File: config.mk
export PLATFORM = asap7
export DESIGN_NAME = instruction_fetch
export DESIGN_NICKNAME = d
export VERILOG_FILES = /design/src/rtl/instruction_fetch.sv
export SDC_FILE = /design/constraint.sdc
export NUM_CORES = 1
export LEC_CHECK = 0
export ABC_AREA = 0
export BUFFER_PORTS_ARGS = -buffer_cell BUFx3_ASAP7_75t_R
export CAP_MARGIN = 10
export CORE_MARGIN = 1.5
export CORE_UTILIZATION = 46
export CORNER = TC
export DETAILED_ROUTE_END_ITERATION = 7
export PLACE_DENSITY = 0.76
export SLEW_MARGIN = 25
export SYNTH_ARGS = -nofsm -noshare
export SYNTH_HDL_FRONTEND = slang
export SYNTH_SLANG_ARGS = --single-unit
File: constraint.sdc
# times in ps, capacitances in fF
create_clock -name clk -period 810 [get_ports clk]
set_input_delay 81 -clock clk [delete_from_list [all_inputs] [get_ports clk]]
set_output_delay 81 -clock clk [all_outputs]
set_load 2 [all_outputs]
File: src/rtl/instruction_fetch.sv
// Instruction fetch stage: owns the fetch PC, drives the instruction memory port
// and holds the IF/ID pipeline register handed to decode.
module instruction_fetch #(
  parameter logic [31:0] RESET_PC = 32'h0000_0000,
  parameter logic [31:0] NOP_WORD = 32'h0000_0000
) (
  input  logic        clk,
  input  logic        rst,
  input  logic        stall,
  input  logic        flush,
  input  logic        branch_taken,
  input  logic [31:0] branch_target,
  input  logic        jump,
  input  logic [25:0] jump_index,
  output logic        imem_req,
  output logic [31:0] imem_addr,
  input  logic [31:0] imem_rdata,
  input  logic        imem_ready,
  output logic [31:0] pc,
  output logic [31:0] if_id_instruction,
  output logic [31:0] if_id_pc_plus4,
  output logic        if_id_valid
);

  typedef struct packed {
    logic [31:0] instruction;
    logic [31:0] pc_plus4;
    logic        valid;
  } if_id_t;

  localparam logic [31:0] RESET_PC_ALIGNED = {RESET_PC[31:2], 2'b00};
  localparam if_id_t      BUBBLE           = '{instruction: NOP_WORD, pc_plus4: 32'd0, valid: 1'b0};

  logic [31:0] pc_q;
  logic [31:0] pc_next;
  logic [31:0] pc_plus4;
  logic [31:0] jump_target;
  logic [31:0] branch_addr;
  logic        redirect;
  if_id_t      if_id_q;
  if_id_t      if_id_next;

  // Byte-offset bits of the branch target are discarded; PC stays word aligned.
  logic unused_target_bits;
  assign unused_target_bits = ^branch_target[1:0];

  assign pc_plus4    = pc_q + 32'd4;
  assign jump_target = {if_id_q.pc_plus4[31:28], jump_index, 2'b00};
  assign branch_addr = {branch_target[31:2], 2'b00};
  assign redirect    = jump | branch_taken;

  // NOTE: every variable assigned in always_comb gets a default first, so no
  // path leaves it unassigned and no latch is inferred.
  always_comb begin
    pc_next    = pc_q;
    if_id_next = if_id_q;

    if (jump) begin
      pc_next = jump_target;
    end else if (branch_taken) begin
      pc_next = branch_addr;
    end else if (!stall && imem_ready) begin
      pc_next = pc_plus4;
    end

    // A redirect or a flush squashes whatever was fetched; a stall holds
    // decode's instruction; a missed fetch hands decode a bubble and retries.
    if (flush || redirect) begin
      if_id_next = BUBBLE;
    end else if (!stall) begin
      if (imem_ready) begin
        if_id_next = '{instruction: imem_rdata, pc_plus4: pc_plus4, valid: 1'b1};
      end else begin
        if_id_next = BUBBLE;
      end
    end
  end

  // NOTE: state registers use non-blocking assignments so every flop samples
  // the pre-edge values regardless of process ordering.
  always_ff @(posedge clk) begin
    if (rst) begin
      pc_q    <= RESET_PC_ALIGNED;
      if_id_q <= BUBBLE;
    end else begin
      pc_q    <= pc_next;
      if_id_q <= if_id_next;
    end
  end

  assign pc                = pc_q;
  assign imem_addr         = pc_q;
  assign imem_req          = ~rst;
  assign if_id_instruction = if_id_q.instruction;
  assign if_id_pc_plus4    = if_id_q.pc_plus4;
  assign if_id_valid       = if_id_q.valid;

endmodule

* Word level (Yosys, flattened, before mapping)
Index checks and enable logic that the tools add are counted.
** Operators by class
- Eq/ne operators :: 0
- Magnitude comparators :: 0
- Shift-type cells :: 0
- $mul :: 0
- Muxes and demuxes :: 4
- Bitwise gates (word level) :: 2
- Reduce and logical (&&, ||, !) cells :: 6
- Add/sub/neg operators :: 1
- Divide/modulo/power cells :: 0
** Operators by type and width (number)
- $mux W32 :: 3
- $mux W65 :: 1
- $add A32 B3 Y32 const B :: 1
- $reduce_bool A3 Y1 :: 1
- $reduce_or A3 Y1 :: 1
- $reduce_or A2 Y1 :: 1
- $logic_and A1 B1 Y1 :: 1
- $logic_not A1 Y1 :: 1
- $logic_or A1 B1 Y1 :: 1
- $not A1 Y1 :: 1
- $or A1 B1 Y1 :: 1
** Storage, ports and cells
- Register bits :: 97
- Memory bits (read-only) :: 0
- Output and inout port bits :: 130
- Word-level logic and storage cells :: 18
- Input bits :: 97
- Memories :: 0
- Bits in writable memories :: 0
- Bits in latches :: 0

* Depth between registers and ports, before layout
Gate-level depths: netlist (run 1).
- Depth in word-level cells :: 5
- Gate-level depth with buffers :: 8

* Worst setup path after synthesis (run 1)
OpenSTA, ideal clock, no wires.
- Path kind :: register to register
- Start :: register pc_q[11], in the netlist imem_addr[11]
- End :: register pc_q[30], in the netlist imem_addr[30]
- Required time :: 789.1 ps
- Arrival time :: 301.2 ps
- Slack :: 487.9 ps
- Stages on the path, launching flop included :: 7
- Path buffers :: 0
- Setup time :: 20.9 ps
- Path through :: DFFHQNx1 -> OR4x2 -> OR4x2 -> OR3x2 -> OA211x2 -> OAI21x1 -> AND5x1
** On the way
- Word-level cells in the longest chain between the ends :: 4
** RTL lines
- start, declared :: RTL line 34 : logic [31:0] pc_q;
- start signal, assigned :: RTL line 86 : pc_q <= pc_next;
- $add A32 B3 Y32 :: RTL line 47 : assign pc_plus4 = pc_q + 32'd4;
- $mux W32 :: RTL line 62 : end else if (!stall && imem_ready) begin
- $mux W32 :: RTL line 60 : end else if (branch_taken) begin
- $mux W32 :: RTL line 58 : if (jump) begin
No other way between the ends. The select of a mux whose other input is x is not followed.
A chain may end at the register's enable or synchronous reset.

* Worst setup path after layout (run 1)
- Start :: input stall
- End :: register pc_q[2], in the netlist imem_addr[2]
** On the way
- Word-level cells in the longest chain between the ends :: 3
** RTL lines
- start, declared :: RTL line 9 : input logic stall,
- $logic_not A1 Y1
- $logic_and A1 B1 Y1 :: RTL line 62
- $reduce_bool A3 Y1 (no source line)
No other way between the ends.

==> results.sh, run 1 <==
export IMPL_wl_m4_um=328
export IMPL_synth_xor_area_share_pct=3.25
export IMPL_wl_m3_um=961
export IMPL_fin_nets=877
export IMPL_finalWirelength_um=2180
export IMPL_synth_comb_area_leader="compound AO/OA/AOI/OAI gates"
export IMPL_synth_compound_area_share_pct=27.4
export IMPL_synth_area_um2=75.0
export IMPL_place_ws_ps=343
export IMPL_setup_slack_ps=399
export IMPL_worstPathArrival_ps=470
export IMPL_avgSynthCellArea_um2=0.121
export IMPL_drive_gt1_share_pct=48.5
export IMPL_setup_viol=0
export IMPL_mostFrequentLayoutCell="BUFx3"
export IMPL_final_cell_mix="BUFx3 (219), INVx1 (106), DFFHQNx1 (93), AND2x2 (66), AO22x1 (43)"
export IMPL_finalHoldViolCount=0
export IMPL_skew_ps=4.88
export IMPL_leakage_nw=89.7
export IMPL_coreArea_um2=158
export IMPL_ctsHoldBuffers=0
export IMPL_wl_m2_um=782
export IMPL_power_mw=0.289
export IMPL_powerDensity_nw_per_um2=3110
export IMPL_synthDistinctLibCells=35
export IMPL_cts_root_buf="BUFx4"
export IMPL_die_h_um=15.8
export IMPL_drv_slew=0
export IMPL_routedWlPerCell_um=2.49
export IMPL_die_w_um=15.8
export IMPL_cts_tree="done"
export IMPL_fin_util_pct=58.7
export IMPL_tightest_slew_ps=216
export IMPL_firstDrtPassIters=4
export IMPL_slew_headroom_pct=32.5
export IMPL_htreeDepth=3
export IMPL_synth_seq_area_share_pct=36.2
export IMPL_rows=46
export IMPL_multi_input_comb_area_um2=37.4
export IMPL_fin_crit_ps=411
export IMPL_drc=0
export IMPL_critPathRequiredTime_ps=870
export IMPL_finalSetupTns_ps=0
export IMPL_gp_congestion=0.604
export IMPL_synth_seq_cells=93
export IMPL_hpwl_um=1660
export IMPL_postRouteAntennaNets=0
export IMPL_synth_simple_area_share_pct=19.3
export IMPL_die_area_um2=249
export IMPL_num_vias=6342
export IMPL_ys_warnings_count=1
export IMPL_avgViaCountPerCell=7.23
export IMPL_max_cap_violations=0
export IMPL_io_pin_count=227
export IMPL_drtIter0Drc=187
export IMPL_start_util_pct=47.4
export IMPL_synth_top_area_cell="DFFHQNx1"
export IMPL_finalHoldWorstSlack_ps=32.9
export IMPL_clockBufferDepth=2
export IMPL_fmax_ghz=2.44
export IMPL_fillCellCount=856
export IMPL_hold_path_class="in -> reg"
export IMPL_grt_pass1_wl_um=3250
export IMPL_m4_usage_pct=4.91
export IMPL_run_status="complete, no violations"
export IMPL_grt_max_degree=61
export IMPL_first_global_vias=5950
export IMPL_busiest_layer="M2"
export IMPL_endpoint_kind="register"
export IMPL_fin_crit_sh_pct=50.7
export IMPL_clkTransAtPathRegs_ps=29
export IMPL_grt_use_total_pct=10.4
export IMPL_cts_resized_gates=0
export IMPL_rsz0062_at_grt="no"
export IMPL_synthTopCellsByArea="DFFHQNx1 (36%), AND2x2 (7.7%), AO22x1 (7.5%)"
export IMPL_regArea_um2=27.1
export IMPL_portBuffers=218
export IMPL_clk_latency_ps=67
export IMPL_path_class="in -> reg"
export IMPL_cts_setup_buffers=0
export IMPL_synth_top_area_share_pct=36.2
export IMPL_start_kind="primary input"
export IMPL_cp_max_fo=60
export IMPL_globalRouteOverflowTotal=0
export IMPL_clock_sinks=93
export IMPL_cts_buffers=9
export IMPL_netlist_instances=621
export IMPL_peakVddDrop_v=0.000939
export IMPL_num_antenna_cells=0
export IMPL_synthAdderAreaFrac_pct=0
export IMPL_grtUsagem3_pct=19.9
export IMPL_areaGrowthSynthToFinish_pct=23.9
export IMPL_use_m2_pct=22.8
-- report_power, final --
part	switching, mW	internal, mW
sequential	0.00569	0.140
combinational	0.0300	0.0347
clock	0.0474	0.0314
total	0.0831	0.206
-- kinds of logic (layout without fill, tap and decap cells) --
family,Yosys count,count (layout)
buffers and inverters,182,341
and+or+nand+nor,158,158
DFF,93,93
other,1,6
xor gates and xnor gates,15,15
AOI/OAI and AO/OA,172,172
-- cells in the mapped netlist --
cell and n:
XOR2x2 1, TIELOx1 1, OR4x2 2, BUFx3 2, AO22x1 43, NOR2x1 11
AND5x1 1, BUFx2 71, XNOR2x2 12, AO221x1 7, OAI21x1 8, DFFHQNx1 93
XNOR2x1 2, AOI21x1 7, OAI22x1 3, OR3x1 23, AO222x2 1, OA22x2 4
AO21x1 26, OA222x2 3, NOR3x1 3, AO32x1 25, AND2x2 66, OR5x1 4
OR2x2 14, AOI211x1 2, OA21x2 18, AND3x1 8, OA211x2 24, OR4x1 12
NAND2x1 13, OR3x2 1, BUFx6f 3, INVx1 106, AOI221x1 1
-- flip-flops by register name, summed over array words and instances (netlist names) --
name,flops
if_id_valid,1
imem_addr,30
if_id_instruction,32
if_id_pc_plus4,30
-- final cells by class --
type	count	area share, %
Tie cell	6	0.282
Inverter	106	4.99
Sequential cell	93	29.2
Tap cell	92	2.89
Clock buffer	12	1.41
Multi-Input combinational cell	345	40.2
Clock inverter	4	0.392
Timing Repair Buffer	219	20.6
-- per-layer routing --
metal  part of all wire, %  vias to the layer above
M7                       0                        -
M6                       0                        0
M5                     5.0                        0
M4                      15                      124
M3                      44                      567
M2                      36                     3256
M1                       -                     2395
-- stage by stage --
stage | std cells | instance area [um^2]
2_1_floorplan | 626 | 75.2
3_3_place_gp | 861 | 91.2
3_5_place_dp | 861 | 91.2
4_1_cts | 877 | 92.9
5_1_grt | 877 | 92.9
6_report | 877 | 92.9
-- worst paths after layout --
check / start / endpoint / slack (ps) / cells past startpoint
worst max-delay path: stall / imem_addr[2] / 399 / 7
worst min-delay path: jump_index[22] / imem_addr[24] / 33 / 2
worst max register to register: imem_addr[2] / imem_addr[27] / 440 / 6
worst min register to register: if_id_pc_plus4[23] / if_id_pc_plus4[23] / 64 / 2
-- worst max-delay path, cell delays in order --
cell,delay [ps]
BUFx3,42
INVx1,74
AND2x2,111
XNOR2x2,56
AND2x2,20
OR3x1,28
OA211x2,37
(Power assumes the default switching activity.)
==> run 2: changes to the inputs <==
Settings changed: PLACE_DENSITY 0.76 to 0.79.
Clock period 810 ps to 360 ps, I/O delays scaled along.
==> results.sh, run 2 (synthesized netlist as in run 1, its figures left out) <==
export IMPL_run_status="complete, no violations"
export IMPL_start_kind="register"
export IMPL_mostFrequentLayoutCell="BUFx3"
export IMPL_max_cap_violations=0
export IMPL_path_class="reg -> reg"
export IMPL_power_mw=0.680
export IMPL_grt_pass1_wl_um=3340
export IMPL_firstDrtPassIters=4
export IMPL_finalSetupTns_ps=0
export IMPL_start_util_pct=47.4
export IMPL_cts_root_buf="BUFx4"
export IMPL_fin_nets=911
export IMPL_cts_buffers=9
export IMPL_setup_viol=0
export IMPL_routedWlPerCell_um=2.49
export IMPL_wl_m4_um=351
export IMPL_htreeDepth=3
export IMPL_grt_max_degree=51
export IMPL_leakage_nw=93.8
export IMPL_io_pin_count=227
export IMPL_first_global_vias=6162
export IMPL_tightest_slew_ps=127
export IMPL_drive_gt1_share_pct=50.6
export IMPL_grt_use_total_pct=10.7
export IMPL_portBuffers=218
export IMPL_fin_crit_ps=340
export IMPL_finalHoldViolCount=0
export IMPL_clkTransAtPathRegs_ps=30
export IMPL_hold_path_class="in -> reg"
export IMPL_avgViaCountPerCell=7.25
export IMPL_gp_congestion=0.609
export IMPL_critPathRequiredTime_ps=420
export IMPL_slew_headroom_pct=60.3
export IMPL_skew_ps=5.53
export IMPL_num_vias=6593
export IMPL_largest_register_ffs=32
export IMPL_final_cell_mix="BUFx3 (239), INVx1 (106), DFFHQNx1 (93), AND2x2 (66), AO22x1 (43)"
export IMPL_drv_slew=0
export IMPL_drc=0
export IMPL_clock_sinks=93
export IMPL_powerDensity_nw_per_um2=7080
export IMPL_clockBufferDepth=2
export IMPL_finalHoldWorstSlack_ps=2.05
export IMPL_peakVddDrop_v=0.00222
export IMPL_wl_m2_um=797
export IMPL_reg2reg_depth=6
export IMPL_num_antenna_cells=0
export IMPL_globalRouteOverflowTotal=0
export IMPL_hold_depth=3
export IMPL_cp_max_fo=7
export IMPL_die_area_um2=249
export IMPL_rows=46
export IMPL_fillCellCount=791
export IMPL_postRouteAntennaNets=0
export IMPL_wl_m3_um=995
export IMPL_hpwl_um=1750
export IMPL_endpoint_kind="register"
export IMPL_rsz0062_at_grt="no"
export IMPL_finalWirelength_um=2260
export IMPL_drtIter0Drc=179
export IMPL_die_w_um=15.8
export IMPL_fmax_ghz=2.94
export IMPL_cts_setup_buffers=0
export IMPL_clk_latency_ps=66
export IMPL_regArea_um2=27.1
export IMPL_areaGrowthSynthToFinish_pct=28.1
export IMPL_multi_input_comb_area_um2=37.4
export IMPL_die_h_um=15.8
export IMPL_cts_tree="done"
export IMPL_fin_crit_sh_pct=94.5
export IMPL_worstPathArrival_ps=400
export IMPL_coreArea_um2=158
[run 2: cell types whose count changed in the layout (fill, tap and decap cells not counted), sizes merged]
cell,before,now
INV,110,107
BUF,231,267
[run 2: area by class of cell]
class	instances	share of cell area [%]
Sequential cell	93	28.2
Clock buffer	14	1.90
Tap cell	92	2.79
Timing Repair Buffer	253	22.9
Clock inverter	1	0.106
Inverter	106	4.83
Tie cell	6	0.273
Multi-Input combinational cell	345	38.9
[run 2: path summary, 6_finish.rpt]
kind / from / endpoint / slack, ps
hold / removal: imem_rdata[4] / if_id_instruction[4] / 2
hold reg to reg: if_id_pc_plus4[23] / if_id_pc_plus4[23] / 64
setup reg to reg: imem_addr[13] / imem_addr[31] / 20
setup / recovery: imem_addr[13] / imem_addr[31] / 20
[run 2: report_power, final]
part           total, mW  switching [mW]  leakage, nW  internal, mW
Clock              0.197           0.102         2.46        0.0947
Sequential         0.324         0.00949         20.6         0.315
Combinational      0.158          0.0739         70.7        0.0845
[run 2: metal layers]
layer | GRT usage (%) | part of all wire [%]
M2 | 23.5 | 35
M3 | 20.1 | 44
M4 | 5.29 | 16
M5 | 3.56 | 5.2
M6 | 0 | 0
M7 | 0 | 0
[run 2: critical path, stage by stage (launching register included)]
cell and delay [ps]:
DFFHQNx1 71, OR4x2 58, OR4x2 47, OR3x2 48
OR4x1 41, AO32x1 32, OA211x2 36
[run 2: what timing repair did]
action	in CTS	in global routing
endpoints found under the hold margin	8	6
hold buffers	7	6
resized for setup	0	0
[run 2: through the flow]
step           cell area [um^2]  cells  util (%)  worst slack, ps
3_3_place_gp               93.1    882      58.8             31.7
6_report                   96.0    910      60.7             19.9
3_5_place_dp               93.1    882      58.8             27.6
2_1_floorplan              75.2    626         -             37.9
4_1_cts                    95.6    904      60.4             25.1
5_1_grt                    96.0    910      60.7             15.9
